This design was run with modified .lib files in place of the original ASAP7 PDK's. Gate delays, capacitances and power were changed (see the excerpt below), so these are not the results of the original ASAP7. The PDK's .lef, .gds and wire RC files are unchanged.

**config.mk**
```make
export PLATFORM = asap7
export DESIGN_NAME = aes_mode_ctrl_flat
export DESIGN_NICKNAME = d
export VERILOG_FILES = /design/src/rtl/aes_mode_pkg.sv /design/src/rtl/aes_mode_ctrl_if.sv /design/src/rtl/aes_mode_datapath.sv /design/src/rtl/aes_mode_ctrl.sv /design/src/flat_wrapper.sv
export SDC_FILE = /design/constraint.sdc
export NUM_CORES = 2
export LEC_CHECK = 0
export BUFFER_PORTS_ARGS = -buffer_cell BUFx2_ASAP7_75t_R
export CAP_MARGIN = 20
export CORE_UTILIZATION = 40
export CORNER = WC
export CTS_CLUSTER_SIZE = 40
export DETAILED_ROUTE_END_ITERATION = 12
export GPL_TIMING_DRIVEN = 1
export PLACE_DENSITY = 0.68
export SLEW_MARGIN = 20
export SYNTH_ARGS = -nofsm -noshare
export SYNTH_HDL_FRONTEND = slang
export SYNTH_SLANG_ARGS = --single-unit
export WC_NLDM_LIB_FILES = /design/modified/asap7sc7p5t_AO_RVT_SS_nldm_211120.lib /design/modified/asap7sc7p5t_INVBUF_RVT_SS_nldm_220122.lib /design/modified/asap7sc7p5t_OA_RVT_SS_nldm_211120.lib /design/modified/asap7sc7p5t_SIMPLE_RVT_SS_nldm_211120.lib /design/modified/asap7sc7p5t_SEQ_RVT_SS_nldm_220123.lib
```
**constraint.sdc**
```tcl
# times in ps, capacitances in fF
create_clock -name Clk -period 1575 [get_ports Clk]
set_input_delay 472.5 -clock Clk [delete_from_list [all_inputs] [get_ports Clk]]
set_output_delay 472.5 -clock Clk [all_outputs]
set_load 1 [all_outputs]
```
**src/rtl/aes_mode_pkg.sv**
```systemverilog
// rtl/aes_mode_pkg.sv - mode and FSM state encodings shared by the AES mode controller
package aes_mode_pkg;
   localparam int BLK_W = 128;

   typedef enum logic [1:0] {
      MODE_ECB  = 2'b00,
      MODE_CBC  = 2'b01,
      MODE_CTR  = 2'b10,
      MODE_RSVD = 2'b11
   } mode_e;

   typedef enum logic [2:0] {
      ST_IDLE    = 3'd0,
      ST_WAIT_IN = 3'd1,
      ST_LOAD    = 3'd2,
      ST_CORE    = 3'd3,
      ST_OUT     = 3'd4
   } state_e;
endpackage

```
**src/rtl/aes_mode_ctrl_if.sv**
```systemverilog
// rtl/aes_mode_ctrl_if.sv - message, block-stream and core-side signals of the AES mode controller
interface aes_mode_ctrl_if #(parameter int CNT_W = 16);
   import aes_mode_pkg::*;

   logic [1:0]       Mode;
   logic             Decrypt;
   logic [BLK_W-1:0] IV;
   logic             Start;
   logic             InValid;
   logic             InReady;
   logic [BLK_W-1:0] InText;
   logic             InLast;
   logic             OutValid;
   logic             OutReady;
   logic [BLK_W-1:0] OutText;
   logic             OutLast;
   logic             CoreRst;
   logic             CoreEn;
   logic             CoreDec;
   logic [BLK_W-1:0] CoreIn;
   logic             CoreRy;
   logic [BLK_W-1:0] CoreOut;
   logic             Busy;
   logic             Error;
   logic [CNT_W-1:0] BlockCnt;

   modport master (
      output Mode, Decrypt, IV, Start, InValid, InText, InLast, OutReady, CoreRy, CoreOut,
      input  InReady, OutValid, OutText, OutLast, CoreRst, CoreEn, CoreDec, CoreIn,
             Busy, Error, BlockCnt
   );

   modport slave (
      input  Mode, Decrypt, IV, Start, InValid, InText, InLast, OutReady, CoreRy, CoreOut,
      output InReady, OutValid, OutText, OutLast, CoreRst, CoreEn, CoreDec, CoreIn,
             Busy, Error, BlockCnt
   );
endinterface

```
**src/rtl/aes_mode_datapath.sv**
```systemverilog
// rtl/aes_mode_datapath.sv - per-mode core input selection, pre/post XOR and next chain value
module aes_mode_datapath
   import aes_mode_pkg::*;
#(
   parameter int CTR_W = 32
) (
   input  mode_e                  mode,
   input  logic                   decrypt,
   input  logic [BLK_W-1:0]       in_text,
   input  logic [BLK_W-1:0]       chain,
   input  logic [BLK_W-1:CTR_W]   iv_hi,
   input  logic [CTR_W-1:0]       ctr,
   input  logic [BLK_W-1:0]       core_out,
   output logic [BLK_W-1:0]       core_in,
   output logic                   core_dec,
   output logic [BLK_W-1:0]       result,
   output logic [BLK_W-1:0]       chain_next
);
   always_comb begin
      core_in    = in_text;
      core_dec   = decrypt;
      result     = core_out;
      chain_next = chain;
      case (mode)
         MODE_CBC: begin
            if (decrypt) begin
               result     = core_out ^ chain;
               chain_next = in_text;
            end else begin
               core_in    = in_text ^ chain;
               chain_next = core_out;
            end
         end
         // CTR always runs the core forward; the keystream XOR makes it its own inverse
         MODE_CTR: begin
            core_in  = {iv_hi, ctr};
            core_dec = 1'b0;
            result   = core_out ^ in_text;
         end
         default: ;
      endcase
   end
endmodule

```
**src/rtl/aes_mode_ctrl.sv**
```systemverilog
// rtl/aes_mode_ctrl.sv - AES block-mode sequencer (ECB/CBC/CTR) driving an external AES core
module aes_mode_ctrl
   import aes_mode_pkg::*;
#(
   parameter int CTR_W = 32,
   parameter int CNT_W = 16
) (
   input  logic           Clk,
   input  logic           Rst,
   aes_mode_ctrl_if.slave bus
);
   state_e               state_q, state_d;
   mode_e                mode_q, mode_d;
   logic                 dec_q, dec_d;
   logic [BLK_W-1:CTR_W] iv_hi_q, iv_hi_d;
   logic [BLK_W-1:0]     chain_q, chain_d;
   logic [CTR_W-1:0]     ctr_q, ctr_d;
   logic [BLK_W-1:0]     in_text_q, in_text_d;
   logic                 in_last_q, in_last_d;
   logic [BLK_W-1:0]     out_text_q, out_text_d;
   logic                 out_last_q, out_last_d;
   logic                 out_valid_q, out_valid_d;
   logic                 in_ready_q, in_ready_d;
   logic                 core_rst_q, core_rst_d;
   logic                 core_en_q, core_en_d;
   logic                 core_dec_q, core_dec_d;
   logic [BLK_W-1:0]     core_in_q, core_in_d;
   logic                 busy_q, busy_d;
   logic                 error_q, error_d;
   logic [CNT_W-1:0]     block_cnt_q, block_cnt_d;

   logic [BLK_W-1:0]     dp_core_in, dp_result, dp_chain_next;
   logic                 dp_core_dec;

   aes_mode_datapath #(.CTR_W(CTR_W)) u_datapath (
      .mode       (mode_q),
      .decrypt    (dec_q),
      .in_text    (in_text_q),
      .chain      (chain_q),
      .iv_hi      (iv_hi_q),
      .ctr        (ctr_q),
      .core_out   (bus.CoreOut),
      .core_in    (dp_core_in),
      .core_dec   (dp_core_dec),
      .result     (dp_result),
      .chain_next (dp_chain_next)
   );

   always_comb begin
      state_d     = state_q;
      mode_d      = mode_q;
      dec_d       = dec_q;
      iv_hi_d     = iv_hi_q;
      chain_d     = chain_q;
      ctr_d       = ctr_q;
      in_text_d   = in_text_q;
      in_last_d   = in_last_q;
      out_text_d  = out_text_q;
      out_last_d  = out_last_q;
      out_valid_d = out_valid_q;
      in_ready_d  = in_ready_q;
      core_rst_d  = 1'b0;
      core_en_d   = core_en_q;
      core_dec_d  = core_dec_q;
      core_in_d   = core_in_q;
      busy_d      = busy_q;
      error_d     = 1'b0;
      block_cnt_d = block_cnt_q;

      case (state_q)
         ST_IDLE: begin
            if (bus.Start) begin
               if (mode_e'(bus.Mode) == MODE_RSVD) begin
                  error_d = 1'b1;
               end else begin
                  mode_d      = mode_e'(bus.Mode);
                  dec_d       = bus.Decrypt;
                  iv_hi_d     = bus.IV[BLK_W-1:CTR_W];
                  chain_d     = bus.IV;
                  ctr_d       = bus.IV[CTR_W-1:0];
                  block_cnt_d = '0;
                  busy_d      = 1'b1;
                  in_ready_d  = 1'b1;
                  state_d     = ST_WAIT_IN;
               end
            end
         end
         ST_WAIT_IN: begin
            if (bus.InValid) begin
               in_text_d  = bus.InText;
               in_last_d  = bus.InLast;
               in_ready_d = 1'b0;
               core_rst_d = 1'b1;
               state_d    = ST_LOAD;
            end
         end
         // Core operands are frozen here so they stay stable for the whole CORE phase
         ST_LOAD: begin
            core_in_d  = dp_core_in;
            core_dec_d = dp_core_dec;
            core_en_d  = 1'b1;
            state_d    = ST_CORE;
         end
         ST_CORE: begin
            if (bus.CoreRy) begin
               out_text_d  = dp_result;
               out_last_d  = in_last_q;
               chain_d     = dp_chain_next;
               if (mode_q == MODE_CTR) begin
                  ctr_d = ctr_q + CTR_W'(1);
               end
               core_en_d   = 1'b0;
               out_valid_d = 1'b1;
               state_d     = ST_OUT;
            end
         end
         ST_OUT: begin
            if (bus.OutReady) begin
               out_valid_d = 1'b0;
               block_cnt_d = block_cnt_q + CNT_W'(1);
               if (out_last_q) begin
                  busy_d  = 1'b0;
                  state_d = ST_IDLE;
               end else begin
                  in_ready_d = 1'b1;
                  state_d    = ST_WAIT_IN;
               end
            end
         end
         default: state_d = ST_IDLE;
      endcase
   end

   always_ff @(posedge Clk) begin
      if (Rst) begin
         state_q     <= ST_IDLE;
         mode_q      <= MODE_ECB;
         dec_q       <= 1'b0;
         iv_hi_q     <= '0;
         chain_q     <= '0;
         ctr_q       <= '0;
         in_text_q   <= '0;
         in_last_q   <= 1'b0;
         out_text_q  <= '0;
         out_last_q  <= 1'b0;
         out_valid_q <= 1'b0;
         in_ready_q  <= 1'b0;
         core_rst_q  <= 1'b0;
         core_en_q   <= 1'b0;
         core_dec_q  <= 1'b0;
         core_in_q   <= '0;
         busy_q      <= 1'b0;
         error_q     <= 1'b0;
         block_cnt_q <= '0;
      end else begin
         state_q     <= state_d;
         mode_q      <= mode_d;
         dec_q       <= dec_d;
         iv_hi_q     <= iv_hi_d;
         chain_q     <= chain_d;
         ctr_q       <= ctr_d;
         in_text_q   <= in_text_d;
         in_last_q   <= in_last_d;
         out_text_q  <= out_text_d;
         out_last_q  <= out_last_d;
         out_valid_q <= out_valid_d;
         in_ready_q  <= in_ready_d;
         core_rst_q  <= core_rst_d;
         core_en_q   <= core_en_d;
         core_dec_q  <= core_dec_d;
         core_in_q   <= core_in_d;
         busy_q      <= busy_d;
         error_q     <= error_d;
         block_cnt_q <= block_cnt_d;
      end
   end

   assign bus.InReady  = in_ready_q;
   assign bus.OutValid = out_valid_q;
   assign bus.OutText  = out_text_q;
   assign bus.OutLast  = out_last_q;
   assign bus.CoreRst  = core_rst_q;
   assign bus.CoreEn   = core_en_q;
   assign bus.CoreDec  = core_dec_q;
   assign bus.CoreIn   = core_in_q;
   assign bus.Busy     = busy_q;
   assign bus.Error    = error_q;
   assign bus.BlockCnt = block_cnt_q;
endmodule

```
**src/flat_wrapper.sv**
```systemverilog
// flat-port wrapper written by rule: the top's interface ports become plain ports
module aes_mode_ctrl_flat import aes_mode_pkg::*;
#(
   parameter int CTR_W = 32,
   parameter int CNT_W = 16
)
  (Clk, Rst, bus_Mode, bus_Decrypt, bus_IV, bus_Start, bus_InValid, bus_InText, bus_InLast, bus_OutReady, bus_CoreRy, bus_CoreOut, bus_InReady, bus_OutValid, bus_OutText, bus_OutLast, bus_CoreRst, bus_CoreEn, bus_CoreDec, bus_CoreIn, bus_Busy, bus_Error, bus_BlockCnt);
  aes_mode_ctrl_if #(.CNT_W(CNT_W)) bus_i ();
  input  logic Clk;
  input  logic Rst;
  input wire logic [$bits(bus_i.Mode)-1:0] bus_Mode;
  input wire logic [$bits(bus_i.Decrypt)-1:0] bus_Decrypt;
  input wire logic [$bits(bus_i.IV)-1:0] bus_IV;
  input wire logic [$bits(bus_i.Start)-1:0] bus_Start;
  input wire logic [$bits(bus_i.InValid)-1:0] bus_InValid;
  input wire logic [$bits(bus_i.InText)-1:0] bus_InText;
  input wire logic [$bits(bus_i.InLast)-1:0] bus_InLast;
  input wire logic [$bits(bus_i.OutReady)-1:0] bus_OutReady;
  input wire logic [$bits(bus_i.CoreRy)-1:0] bus_CoreRy;
  input wire logic [$bits(bus_i.CoreOut)-1:0] bus_CoreOut;
  output wire logic [$bits(bus_i.InReady)-1:0] bus_InReady;
  output wire logic [$bits(bus_i.OutValid)-1:0] bus_OutValid;
  output wire logic [$bits(bus_i.OutText)-1:0] bus_OutText;
  output wire logic [$bits(bus_i.OutLast)-1:0] bus_OutLast;
  output wire logic [$bits(bus_i.CoreRst)-1:0] bus_CoreRst;
  output wire logic [$bits(bus_i.CoreEn)-1:0] bus_CoreEn;
  output wire logic [$bits(bus_i.CoreDec)-1:0] bus_CoreDec;
  output wire logic [$bits(bus_i.CoreIn)-1:0] bus_CoreIn;
  output wire logic [$bits(bus_i.Busy)-1:0] bus_Busy;
  output wire logic [$bits(bus_i.Error)-1:0] bus_Error;
  output wire logic [$bits(bus_i.BlockCnt)-1:0] bus_BlockCnt;
  assign bus_i.Mode = bus_Mode;
  assign bus_i.Decrypt = bus_Decrypt;
  assign bus_i.IV = bus_IV;
  assign bus_i.Start = bus_Start;
  assign bus_i.InValid = bus_InValid;
  assign bus_i.InText = bus_InText;
  assign bus_i.InLast = bus_InLast;
  assign bus_i.OutReady = bus_OutReady;
  assign bus_i.CoreRy = bus_CoreRy;
  assign bus_i.CoreOut = bus_CoreOut;
  assign bus_InReady = bus_i.InReady;
  assign bus_OutValid = bus_i.OutValid;
  assign bus_OutText = bus_i.OutText;
  assign bus_OutLast = bus_i.OutLast;
  assign bus_CoreRst = bus_i.CoreRst;
  assign bus_CoreEn = bus_i.CoreEn;
  assign bus_CoreDec = bus_i.CoreDec;
  assign bus_CoreIn = bus_i.CoreIn;
  assign bus_Busy = bus_i.Busy;
  assign bus_Error = bus_i.Error;
  assign bus_BlockCnt = bus_i.BlockCnt;
  aes_mode_ctrl #(.CTR_W(CTR_W), .CNT_W(CNT_W)) u_core (.Clk(Clk), .Rst(Rst), .bus(bus_i));
endmodule
```
**asap7_excerpts/config.mk**
```make
# From asap7/config.mk (excerpt)
# The design's config.mk overrides what is set with ?=.
export DONT_USE_CELLS          = *x1p*_ASAP7* *xp*_ASAP7*
export DONT_USE_CELLS          += SDF* ICG*
export IO_PLACER_H             ?= M4
export IO_PLACER_V             ?= M5
export MIN_ROUTING_LAYER       ?= M2
export MIN_CLK_ROUTING_LAYER   ?= M4
export MAX_ROUTING_LAYER       ?= M7
```
**asap7_excerpts/tech.lef**
```lef
# From asap7/lef/asap7_tech_1x_201209.lef (excerpt)
LAYER M1
  TYPE ROUTING ;
  DIRECTION VERTICAL ;
  PITCH 0.036 ;
  WIDTH 0.018 ;
END M1
LAYER M2
  TYPE ROUTING ;
  DIRECTION HORIZONTAL ;
  WIDTH 0.018 ;
  PITCH 0.045 0.036 ;
END M2
LAYER M3
  TYPE ROUTING ;
  DIRECTION VERTICAL ;
  PITCH 0.036 ;
  WIDTH 0.018 ;
END M3
LAYER M4
  TYPE ROUTING ;
  DIRECTION HORIZONTAL ;
  PITCH 0.048 ;
  WIDTH 0.024 ;
END M4
LAYER M5
  TYPE ROUTING ;
  DIRECTION VERTICAL ;
  PITCH 0.048 ;
  WIDTH 0.024 ;
END M5
LAYER M6
  TYPE ROUTING ;
  DIRECTION HORIZONTAL ;
  PITCH 0.064 ;
  WIDTH 0.032 ;
END M6
LAYER M7
  TYPE ROUTING ;
  DIRECTION VERTICAL ;
  PITCH 0.064 ;
  WIDTH 0.032 ;
  TYPE ROUTING ;
  DIRECTION VERTICAL ;
END M7
# From asap7/lef/asap7sc7p5t_28_R_1x_220121a.lef (excerpt)
SITE asap7sc7p5t
  CLASS CORE ;
  SIZE 0.054 BY 0.270 ;
END asap7sc7p5t
```
**asap7_excerpts/setRC.tcl**
```tcl
# From asap7/setRC.tcl (excerpt)
# kohm/um and fF/um, for estimates until the routed wires are extracted.
set_layer_rc -layer M2 -resistance 4.62311E-02 -capacitance 1.84542E-01
set_layer_rc -layer M3 -resistance 3.63251E-02 -capacitance 1.53955E-01
set_layer_rc -layer M4 -resistance 2.03083E-02 -capacitance 1.89434E-01
set_layer_rc -layer M5 -resistance 1.93005E-02 -capacitance 1.71593E-01
set_layer_rc -layer M6 -resistance 1.18619E-02 -capacitance 1.76146E-01
set_layer_rc -layer M7 -resistance 1.25311E-02 -capacitance 1.47030E-01
set_wire_rc -signal -resistance 3.23151E-02 -capacitance 1.73323E-01
set_wire_rc -clock -resistance 5.13971E-02 -capacitance 1.44549E-01
```
**asap7_excerpts/modified/cells.lib**
```liberty
/* modified .lib: these are not the original PDK's values */
/* An excerpt, not the whole library; the values are the modified ones that the flow read. Cells:
   for some kinds of gate, the type with the most total area after synthesis. Some cells of the
   worst setup path after synthesis are included. Some of that path's arcs have their delay table,
   with only the index points near the path's slews and loads. Where several tables fit an arc's
   edges, the slowest sets its delay; tables that set no delay on this path are left out. The other
   tables are samples, cut to their first index points. Units and nominal conditions, the same in
   each file, are given once. Everything else is left out. */
/* /design/modified/asap7sc7p5t_AO_RVT_SS_nldm_211120.lib (modified) */
library (asap7sc7p5t_AO_RVT_SS_nldm_211120) {
  delay_model : table_lookup;
  capacitive_load_unit (1,ff);
  leakage_power_unit : "1pW";
  time_unit : "1ps";
  voltage_unit : "1V";
  nom_voltage : 0.63;
  lu_table_template (delay_template_7x7_x1) {
    variable_1 : input_net_transition;
    variable_2 : total_output_net_capacitance;
  }
  cell (AO22x1_ASAP7_75t_R) {
    area : 0.13122;
    pin (Y) {
      direction : output;
      function : "(A1 * A2) + (B1 * B2)";
      timing () {
        related_pin : "A2";
        timing_sense : positive_unate;
        timing_type : combinational;
        when : "(A1 * !B1 * B2)";
        cell_fall (delay_template_7x7_x1) {
          index_1 ("10, 20, 40, 80");
          index_2 ("0.72, 1.44");
          values ( \
            "44.6926, 50.5393", \
            "47.4838, 53.3423", \
            "53.0423, 58.8623", \
            "62.2536, 68.3902" \
          );
        }
      }
    }
    pin (A1) {
      direction : input;
      capacitance : 0.375208;
      rise_capacitance : 0.375208;
      fall_capacitance : 0.373698;
    }
    pin (A2) {
      direction : input;
      capacitance : 0.411133;
      rise_capacitance : 0.408568;
      fall_capacitance : 0.411133;
    }
    pin (B1) {
      direction : input;
      capacitance : 0.399395;
      rise_capacitance : 0.399395;
      fall_capacitance : 0.394228;
    }
    pin (B2) {
      direction : input;
      capacitance : 0.427011;
      rise_capacitance : 0.427011;
      fall_capacitance : 0.426814;
    }
  }
  cell (AOI211x1_ASAP7_75t_R) {
    area : 0.17496;
    leakage_power () {
      value : 2092.61;
    }
    pin (Y) {
      direction : output;
      function : "(!A1 * !B * !C) + (!A2 * !B * !C)";
    }
    pin (A1) {
      direction : input;
      capacitance : 0.821589;
      rise_capacitance : 0.818785;
      fall_capacitance : 0.821589;
    }
    pin (A2) {
      direction : input;
      capacitance : 0.910291;
      rise_capacitance : 0.90003;
      fall_capacitance : 0.910291;
    }
    pin (B) {
      direction : input;
      capacitance : 0.885725;
      rise_capacitance : 0.876293;
      fall_capacitance : 0.885725;
    }
    pin (C) {
      direction : input;
      capacitance : 0.976762;
      rise_capacitance : 0.976762;
      fall_capacitance : 0.973683;
    }
  }
}
/* /design/modified/asap7sc7p5t_INVBUF_RVT_SS_nldm_220122.lib (modified) */
library (asap7sc7p5t_INVBUF_RVT_SS_nldm_211120) {
  lu_table_template (delay_template_7x7_x1) {
    variable_1 : input_net_transition;
    variable_2 : total_output_net_capacitance;
  }
  cell (BUFx2_ASAP7_75t_R) {
    area : 0.0729;
    leakage_power () {
      value : 2489.39;
    }
    pin (Y) {
      direction : output;
      function : "A";
    }
    pin (A) {
      direction : input;
      capacitance : 0.71923;
      rise_capacitance : 0.71923;
      fall_capacitance : 0.719052;
    }
  }
  cell (BUFx3_ASAP7_75t_R) {
    area : 0.08748;
    pin (Y) {
      direction : output;
      function : "A";
      timing () {
        related_pin : "A";
        timing_sense : positive_unate;
        timing_type : combinational;
        cell_fall (delay_template_7x7_x1) {
          index_1 ("40, 80");
          index_2 ("5.76, 11.52, 23.04, 46.08");
          values ( \
            "39.6277, 48.2248, 64.4098, 96.5255", \
            "49.2303, 58.0194, 74.299, 106.114" \
          );
        }
      }
    }
    pin (A) {
      direction : input;
      capacitance : 0.834544;
      rise_capacitance : 0.834472;
      fall_capacitance : 0.834544;
    }
  }
  cell (INVx1_ASAP7_75t_R) {
    area : 0.04374;
    leakage_power () {
      value : 806.16;
    }
    pin (Y) {
      direction : output;
      function : "!A";
      timing () {
        related_pin : "A";
        timing_sense : negative_unate;
        timing_type : combinational;
        cell_fall (delay_template_7x7_x1) {
          index_1 ("5, 10");
          index_2 ("1.44, 2.88, 5.76, 11.52");
          values ( \
            "12.9201, 20.6571, 36.0979, 67.0498", \
            "14.9573, 22.7677, 38.1941, 69.0847" \
          );
        }
      }
    }
    pin (A) {
      direction : input;
      capacitance : 0.601917;
      rise_capacitance : 0.601917;
      fall_capacitance : 0.601236;
    }
  }
}
/* /design/modified/asap7sc7p5t_OA_RVT_SS_nldm_211120.lib (modified) */
library (asap7sc7p5t_OA_RVT_SS_nldm_211120) {
  lu_table_template (delay_template_7x7_x1) {
    variable_1 : input_net_transition;
    variable_2 : total_output_net_capacitance;
  }
  power_lut_template (power_template_7x7_x1) {
    variable_1 : input_transition_time;
    variable_2 : total_output_net_capacitance;
  }
  cell (OA211x2_ASAP7_75t_R) {
    area : 0.11664;
    leakage_power () {
      value : 2536.53;
    }
    pin (Y) {
      direction : output;
      function : "(A1 * B * C) + (A2 * B * C)";
      timing () {
        related_pin : "B";
        timing_sense : positive_unate;
        timing_type : combinational;
        when : "(A1 * !A2 * C)";
        cell_rise (delay_template_7x7_x1) {
          index_1 ("20, 40");
          index_2 ("1.44, 2.88");
          values ( \
            "33.8922, 39.0397", \
            "37.9871, 43.1187" \
          );
        }
      }
      internal_power () {
        related_pin : "C";
        when : "(!A1 * A2 * B)";
        rise_power (power_template_7x7_x1) {
          index_1 ("5, 10, 20");
          index_2 ("1.44, 2.88, 5.76");
          values ( \
            "0.142762, 0.146503, 0.151822", \
            "0.142091, 0.145843, 0.151212", \
            "0.140909, 0.144959, 0.150252" \
          );
        }
      }
    }
    pin (A1) {
      direction : input;
      capacitance : 0.552072;
      rise_capacitance : 0.549066;
      fall_capacitance : 0.552072;
    }
    pin (A2) {
      direction : input;
      capacitance : 0.587312;
      rise_capacitance : 0.587312;
      fall_capacitance : 0.586763;
    }
    pin (B) {
      direction : input;
      capacitance : 0.445229;
      rise_capacitance : 0.445229;
      fall_capacitance : 0.439121;
    }
    pin (C) {
      direction : input;
      capacitance : 0.45769;
      rise_capacitance : 0.45769;
      fall_capacitance : 0.449288;
    }
  }
}
/* /design/modified/asap7sc7p5t_SIMPLE_RVT_SS_nldm_211120.lib (modified) */
library (asap7sc7p5t_SIMPLE_RVT_SS_nldm_211120) {
  lu_table_template (delay_template_7x7_x1) {
    variable_1 : input_net_transition;
    variable_2 : total_output_net_capacitance;
  }
  power_lut_template (power_template_7x7_x1) {
    variable_1 : input_transition_time;
    variable_2 : total_output_net_capacitance;
  }
  cell (AND2x2_ASAP7_75t_R) {
    area : 0.08748;
    leakage_power () {
      value : 4223.32;
    }
    pin (Y) {
      direction : output;
      function : "(A * B)";
      timing () {
        related_pin : "A";
        timing_sense : positive_unate;
        timing_type : combinational;
        cell_rise (delay_template_7x7_x1) {
          index_1 ("5, 10, 20");
          index_2 ("1.44, 2.88, 5.76");
          values ( \
            "28.6149, 34.3525, 44.4582", \
            "30.0569, 35.7917, 45.9044", \
            "32.7059, 38.4228, 48.5324" \
          );
        }
      }
    }
    pin (A) {
      direction : input;
      capacitance : 0.635444;
      rise_capacitance : 0.635444;
      fall_capacitance : 0.620759;
    }
    pin (B) {
      direction : input;
      capacitance : 0.696351;
      rise_capacitance : 0.695641;
      fall_capacitance : 0.696351;
    }
  }
  cell (NAND2x1_ASAP7_75t_R) {
    area : 0.08748;
    leakage_power () {
      value : 1519.65;
    }
    pin (Y) {
      direction : output;
      function : "(!A) + (!B)";
      timing () {
        related_pin : "B";
        timing_sense : negative_unate;
        timing_type : combinational;
        cell_rise (delay_template_7x7_x1) {
          index_1 ("40, 80, 160");
          index_2 ("0.72, 1.44");
          values ( \
            "18.4844, 23.5102", \
            "24.6185, 31.4498", \
            "33.0175, 42.4606" \
          );
        }
      }
      internal_power () {
        related_pin : "B";
        rise_power (power_template_7x7_x1) {
          index_1 ("5, 10");
          index_2 ("0.72, 1.44, 2.88");
          values ( \
            "0.116125, 0.119758, 0.1224", \
            "0.111356, 0.115904, 0.119054" \
          );
        }
      }
    }
    pin (A) {
      direction : input;
      capacitance : 1.32261;
      rise_capacitance : 1.32261;
      fall_capacitance : 1.27616;
    }
    pin (B) {
      direction : input;
      capacitance : 1.32195;
      rise_capacitance : 1.32182;
      fall_capacitance : 1.32195;
    }
  }
  cell (NOR2x1_ASAP7_75t_R) {
    area : 0.08748;
    leakage_power () {
      value : 1474.26;
    }
    pin (Y) {
      direction : output;
      function : "(!A * !B)";
      timing () {
        related_pin : "A";
        timing_sense : negative_unate;
        timing_type : combinational;
        cell_rise (delay_template_7x7_x1) {
          index_1 ("5, 10, 20");
          index_2 ("0.72, 1.44, 2.88");
          values ( \
            "16.8731, 22.4997, 33.6301", \
            "18.8479, 24.5163, 35.6925", \
            "22.2667, 27.9774, 39.2215" \
          );
        }
      }
    }
    pin (A) {
      direction : input;
      capacitance : 1.41971;
      rise_capacitance : 1.37877;
      fall_capacitance : 1.41971;
    }
    pin (B) {
      direction : input;
      capacitance : 1.44304;
      rise_capacitance : 1.44304;
      fall_capacitance : 1.44044;
    }
  }
  cell (OR3x1_ASAP7_75t_R) {
    area : 0.08748;
    leakage_power () {
      value : 2030.94;
    }
    pin (Y) {
      direction : output;
      function : "(A) + (B) + (C)";
    }
    pin (A) {
      direction : input;
      capacitance : 0.807293;
      rise_capacitance : 0.807293;
      fall_capacitance : 0.806205;
    }
    pin (B) {
      direction : input;
      capacitance : 0.751027;
      rise_capacitance : 0.741334;
      fall_capacitance : 0.751027;
    }
    pin (C) {
      direction : input;
      capacitance : 0.751793;
      rise_capacitance : 0.73866;
      fall_capacitance : 0.751793;
    }
  }
  cell (OR4x1_ASAP7_75t_R) {
    area : 0.10206;
    pin (Y) {
      direction : output;
      function : "(A) + (B) + (C) + (D)";
      timing () {
        related_pin : "D";
        timing_sense : positive_unate;
        timing_type : combinational;
        cell_fall (delay_template_7x7_x1) {
          index_1 ("10, 20, 40, 80");
          index_2 ("0.72, 1.44");
          values ( \
            "70.0712, 77.706", \
            "72.243, 79.8877", \
            "76.0991, 83.7527", \
            "82.7324, 90.4836" \
          );
        }
      }
    }
    pin (A) {
      direction : input;
      capacitance : 0.814362;
      rise_capacitance : 0.814362;
      fall_capacitance : 0.81022;
    }
    pin (B) {
      direction : input;
      capacitance : 0.749524;
      rise_capacitance : 0.740117;
      fall_capacitance : 0.749524;
    }
    pin (C) {
      direction : input;
      capacitance : 0.743604;
      rise_capacitance : 0.731982;
      fall_capacitance : 0.743604;
    }
    pin (D) {
      direction : input;
      capacitance : 0.771671;
      rise_capacitance : 0.757478;
      fall_capacitance : 0.771671;
    }
  }
  cell (XNOR2x2_ASAP7_75t_R) {
    area : 0.16038;
    leakage_power () {
      value : 3345.56;
    }
    pin (Y) {
      direction : output;
      function : "(A * B) + (!A * !B)";
      timing () {
        related_pin : "A";
        timing_sense : positive_unate;
        timing_type : combinational;
        when : "B";
        cell_rise (delay_template_7x7_x1) {
          index_1 ("5, 10");
          index_2 ("1.44, 2.88");
          values ( \
            "32.5482, 38.5549", \
            "33.8989, 39.9078" \
          );
        }
      }
    }
    pin (A) {
      direction : input;
      capacitance : 1.28111;
      rise_capacitance : 1.27996;
      fall_capacitance : 1.28111;
    }
    pin (B) {
      direction : input;
      capacitance : 1.21948;
      rise_capacitance : 1.21948;
      fall_capacitance : 1.09858;
    }
  }
}
/* /design/modified/asap7sc7p5t_SEQ_RVT_SS_nldm_220123.lib (modified) */
library (asap7sc7p5t_SEQ_RVT_SS_nldm_220123) {
  lu_table_template (delay_template_7x7) {
    variable_1 : input_net_transition;
    variable_2 : total_output_net_capacitance;
  }
  power_lut_template (passive_power_template_7x1) {
    variable_1 : input_transition_time;
  }
  cell (DFFHQNx1_ASAP7_75t_R) {
    area : 0.2916;
    leakage_power () {
      value : 3935.3;
    }
    pin (QN) {
      direction : output;
      function : "IQN";
      timing () {
        related_pin : "CLK";
        timing_sense : non_unate;
        timing_type : rising_edge;
        cell_rise (delay_template_7x7) {
          index_1 ("5, 10");
          index_2 ("0.72, 1.44, 2.88");
          values ( \
            "73.0271, 81.1268, 94.3896", \
            "74.9425, 83.0367, 96.3058" \
          );
        }
      }
    }
    pin (CLK) {
      direction : input;
      capacitance : 0.446638;
      rise_capacitance : 0.446567;
      fall_capacitance : 0.446638;
      internal_power () {
        when : "(!D * !QN)";
        fall_power (passive_power_template_7x1) {
          index_1 ("5, 10");
          values ( \
            "0.315911, 0.314439" \
          );
        }
      }
    }
    pin (D) {
      direction : input;
      capacitance : 0.524726;
      rise_capacitance : 0.524726;
      fall_capacitance : 0.518657;
    }
    ff (IQN,IQNN) {
      clocked_on : "CLK";
      next_state : "!D";
    }
  }
}
```
Results with the modified .lib:
* Yosys cells after proc, flatten, opt, wreduce, memory -nomap -nowiden *
Index checks and enable logic that the tools add are counted.
W data, S select, Z words.

storage, ports and cells
  output and inout bits = 280
  logic and storage cells = 106
  bits in registers = 671

operators by class
  multiplexer cells = 43
  reduce and logical (&&, ||, !) cells = 19
  add/subtract/negate cells = 2
  bitwise gates (word level) = 7
  equality and inequality tests = 16

operators by type and width
  operator                 number
  $mux W128                7
  $pmux W128 S2            3
  $xor A128 B128 Y128      3
  $mux W32                 4
  $pmux W32 S2             1
  $mux W16                 3
  $add A32 B1 Y32 const B  1
  $pmux W16 S2             1
  $reduce_and A5 Y1        4
  $add A16 B1 Y16 const B  1
  $mux W3                  5
  $pmux W3 S5              1
  $mux W1                  14
  $ne A2 B2 Y1 const B     7
  $reduce_bool A2 Y1       4
  $eq A3 B2 Y1 const B     2
  $pmux W1 S2              3
  $reduce_and A2 Y1        3
  $reduce_and A3 Y1        2
  $reduce_and A6 Y1        1
  $eq A2 B2 Y1 const B     2
  $ne A2 B1 Y1 const B     2
  $not A1 Y1               4
  $reduce_and A4 Y1        1
  other kinds (8)          8

* Depth between registers and ports, before layout *
  depth in word-level cells = 4
  mapped depth = 9

* Modules after synthesis *
Synthesis repeated with hierarchy kept, for this count alone.

second synthesis, totals
  cells, all modules = 5108
  area, all modules = 593.683 µm²

modules (own cells, without submodules)
  module             instances  area an instance (µm²)  cells an instance
  aes_mode_ctrl      1          421.522                 3383
  aes_mode_datapath  1          172.161                 1725

* Worst setup path after synthesis *
No wires, ideal clock.

  kind = input port to flip-flop
  start = input bus_CoreRy
  end = register u_core.chain_q[11]
  library setup time = 29.9 ps
  slack = 695.2 ps
  cell stages on the path = 9
  required time = 1545.1 ps
  data arrival time = 849.9 ps
  path through = INVx1 OR4x1 BUFx2 AO22x1 BUFx2 BUFx2 BUFx3 NAND2x1 OA211x2

on the way
  cells in the longest elaborated chain, start to end = 2

ends and longest elaborated chain
  item                         line                  source
  start: declaration           flat_wrapper.sv:19    input wire logic [$bits(bus_i.CoreRy)-1:0] bus_CoreRy;
  $ne A2 B2 Y1 (no line)       --
  $reduce_and A5 Y1 (no line)  --
  end signal: assignment       aes_mode_ctrl.sv:160  chain_q <= chain_d;
  end: declaration             aes_mode_ctrl.sv:16   logic [BLK_W-1:0] chain_q, chain_d;

No other way between the ends.
A chain may end at the register's enable or synchronous reset.

* Worst setup path after layout *
  start = input bus_CoreRy
  end = register u_core.chain_q[45]

The elaborated chain is that of the path after synthesis.

* Use of the excerpt's cells after synthesis *
instances and area
  cell                           number  total area (µm²)
  DFFHQNx1                       671     195.664
  OA211x2                        631     73.600
  NAND2x1                        618     54.063
  AOI211x1                       252     44.090
  BUFx2                          381     27.775
  XNOR2x2                        131     21.010
  INVx1                          436     19.071
  OR3x1                          162     14.172
  NOR2x1                         141     12.335
  AND2x2                         35      3.062
  OR4x1                          23      2.347
  AO22x1                         5       0.656
  BUFx3                          4       0.350
  types not in the excerpt (20)  692     77.216
  total                          4182    545.409

* Worst setup path after synthesis, arc by arc *
No wires, ideal clock.

launch
  kind = input port to flip-flop
  arrival at the input port = 472.5 ps

arc by arc
  cell     arc      edge in and out  input slew (ps)  fanout  load capacitance (fF)  cell delay (ps)
  INVx1    A -> Y   rise -> fall     0.0              4       3.33                   20.9
  OR4x1    D -> Y   fall -> fall     39.2             1       0.72                   75.9
  BUFx2    A -> Y   fall -> fall     28.4             8       6.12                   42.4
  AO22x1   A2 -> Y  fall -> fall     32.1             1       0.72                   50.8
  BUFx2    A -> Y   fall -> fall     21.4             9       6.47                   41.1
  BUFx2    A -> Y   fall -> fall     33.5             10      8.05                   48.1
  BUFx3    A -> Y   fall -> fall     40.1             10      12.40                  49.5
  NAND2x1  B -> Y   fall -> rise     41.1             1       0.45                   16.7
  OA211x2  B -> Y   rise -> rise     25.7             1       0.52                   31.8

end of the path
  data arrival time = 849.9 ps
  required time = 1545.1 ps
  slack = 695.2 ps

Results with the modified .lib:
==> impl_results.md <==
- Die Y: a little under 40 µm
- Fill cells: around 6.7k
- Layout area overhead: 10.5%
- Vias per cell: 8.46
- Htree depth: 1
- Top_reg_cell synth: DFFHQNx1
- Share of cells above drive strength 1: 0.469
- Kind of critical path: in -> reg
- Leak: 9780 nW
- Routed Antenna Nets: 0
- Post-CTS setup buffers: 0
- Async set-reset flop share out of synthesis: 0
- Startpoint types: primary input
- Yosys warning total: 1
- Seq cells post-synth: roughly 670
- Drt wl/cell: 3.24 µm
- Dpl hpwl: 10900 µm
- Fin crit period: 971 ps
- Req. time, crit path: between 1500 and 2000 ps
- FF/Latch Area: between 150 and 200 µm²
- Core region area: 0.00135 mm²
- Worst Setup Slack, final: between 600 and 700 ps
- Largest net degree at the start of global routing: 96
- Tightest Hold Check Type: reg -> reg
- Inserted Clock Buffers: 31
- DRC: 0
- DRT Wirelength: 16000 µm
- Synthesized area: between 500 and 600 µm²
- Max cap viols: 0
- R2r startpoint: u_core.state_q[2]
- Area of the multi-input gates: between 300 and 400 µm²
- Clock sink count: 671
- Layout Utilization: 0.445
- CTS tree: built
- DRT Pass-1 Iters: 6
- Critical path arrival: between 1000 and 1500 ps
- CTS Buffer Depth: 3
- CTS Hold Bufs: 0
- Setup TNS: 0 ps
- Pre-CTS WS: ~470 ps
- Post_cts resized: 0
- Max-slew headroom: 0.165
- Mapped Cells: ~4.2k
- Die ar.: 0.00152 mm²
- Number of global-route vias before repair: 37.3k
- Placed cell area: between 500 and 600 µm²
- Syn Nets: ~4.6k
- Final instance area: 602 µm²
- RSZ-0062 raised after global routing: false
- Critical path origin: bus_CoreRy
- FMAX: ~1.0 GHz
- Finish-stage setup viols: 0
- Clock transition at the registers of the reported paths: roughly 26 ps
- Port Buffers: roughly 670
- VDD IR max: about 1200 µV
- Boundary Pins: a little under 700
- Synth unique cells: 33
- Sequential area share after synthesis: 0.359
- Die extent in x: approximately 39 µm
- Rows: between 100 and 150
- Status: finished clean
- 1st-iter DRT viols: between 800 and 900
- CP max FO: 54
- Slew @ Worst Pin: 267 ps
- CP endpoint kind: register
- Worst skew pair latency: 158 ps
- Initial Utilization: 0.403
- Min-delay src: u_core.bus.CoreIn[14]
- Final max-slew violation count: 0
- Vias after detailed routing: roughly 42k
- Ant. Diodes: 0
- Skew final: between 20 and 25 ps
- Final hold vios: 0
- Mean Syn Cell Area: 0.130 µm²
- First-pass GRT wire length: approximately 23000 µm
- Congestion Overflow GR: 0
- Period utilization: 0.617
- Total GRT Usage: 0.121
- Gp weighted congestion: about 0.57
- Pwr Density: 1740 mW/mm²
- CTS root buffer: BUFx8
- Nets: 4983
-- path summary, 6_finish.rpt --
check / to / slack, ps / cells past startpoint
worst max register to register: u_core.chain_q[45] / 740 / 5
worst min register to register: u_core.bus.CoreIn[14] / 95 / 1
worst min-delay path: u_core.bus.CoreIn[14] / 95 / 1
worst max-delay path: u_core.chain_q[45] / 604 / 6
-- metrics by stage --
stage | power (W) | instances | hold WS, ps
after floorplan | 0.000708 | 4182 | 91.1
after global placement | 0.000782 | 4874 | 95.5
after detailed placement | 0.000787 | 4880 | 94.8
after CTS | 0.00105 | 4938 | 96.2
after global routing | 0.00108 | 4955 | 98.2
final | 0.00105 | 4955 | 95.2
-- critical path, cell delays in order --
cell and delay, ps:
BUFx2 24, INVx1 37, OR4x2 147, AO22x2 171, BUFx5 124, AOI211x1 75
-- kinds of logic (layout without fill, tap and decap cells) --
group | after synthesis | after routing | share of synthesized area
and+or+nand+nor | 1042 | 1042 | 0.170
DFF | 671 | 671 | 0.359
AOI/OAI and AO/OA | 1514 | 1514 | 0.346
buffers and inverters | 823 | 1255 | 0.0870
xor gates and xnor gates | 132 | 132 | 0.0388
-- power by group --
part	leakage [nW]	total (W)	switching [W]	internal, W
Clock	334	0.000266	0.000151	0.000115
Sequential	2220	0.000407	0.0000664	0.000338
Combinational	7220	0.000377	0.000203	0.000167
Total	9780	0.00105	0.000420	0.000621
-- layer usage --
layer	vias to the layer above	wire, µm	GRT usage
M1	15404	-	-
M2	23290	6350	0.292
M3	2749	7170	0.230
M4	478	1730	0.0356
M5	0	799	0.0370
M6	0	0	0
M7	-	0	0
-- flip-flops by register name, indices dropped and copies added (netlist names) --
signal               count
u_core.bus.InReady       1
u_core.bus.CoreIn      128
u_core.iv_hi_q          96
u_core.bus.OutLast       1
u_core.chain_q         128
u_core.bus.BlockCnt     16
u_core.bus.CoreEn        1
u_core.bus.Busy          1
u_core.ctr_q            32
u_core.bus.OutText     128
u_core.in_text_q       128
u_core.dec_q             1
u_core.bus.CoreRst       1
u_core.in_last_q         1
u_core.state_q           3
u_core.bus.CoreDec       1
u_core.bus.OutValid      1
u_core.mode_q            2
u_core.bus.Error         1
-- layout by cell type, fill, tap and decap left out, drive strengths merged, types with 10 or more instances in the layout --
cell type | synthesis | final
XNOR2 | 131 | 131
OA22 | 129 | 129
AND2 | 35 | 35
OA21 | 395 | 395
DFFHQN | 671 | 671
OAI21 | 20 | 20
OR3 | 162 | 162
OR2 | 16 | 16
BUF | 387 | 801
AND3 | 23 | 23
INV | 436 | 452
OR5 | 12 | 12
NAND2 | 618 | 618
OA211 | 631 | 631
NOR2 | 141 | 141
AOI211 | 252 | 252
AO21 | 55 | 55
AOI21 | 10 | 10
OR4 | 23 | 23
-- synth_stat cells, drive strengths merged, types with 3 or more instances --
master	count	area (µm²)
AND2	35	3.06
AND3	23	2.01
AND4	3	0.306
AO21	55	4.81
AO22	5	0.656
AO32	3	0.350
AOI21	10	1.17
AOI211	252	44.1
AOI22	4	0.583
AOI221	5	1.02
BUF	387	28.4
DFFHQN	671	196
INV	436	19.1
NAND2	618	54.1
NOR2	141	12.3
NOR3	6	0.962
OA21	395	40.3
OA211	631	73.6
OA22	129	18.8
OAI21	20	2.33
OR2	16	1.40
OR3	162	14.2
OR4	23	2.35
OR5	12	1.40
XNOR2	131	21.0
-- area by class of cell --
class                   count  area share
flip-flops and latches    671       0.325
inverters                 436      0.0318
multi-input cells        2688       0.502
well taps                 341      0.0165
clock buffers              40      0.0180
repair buffers            761       0.104
clock inverters            18     0.00319
(Power assumes the default switching activity.)
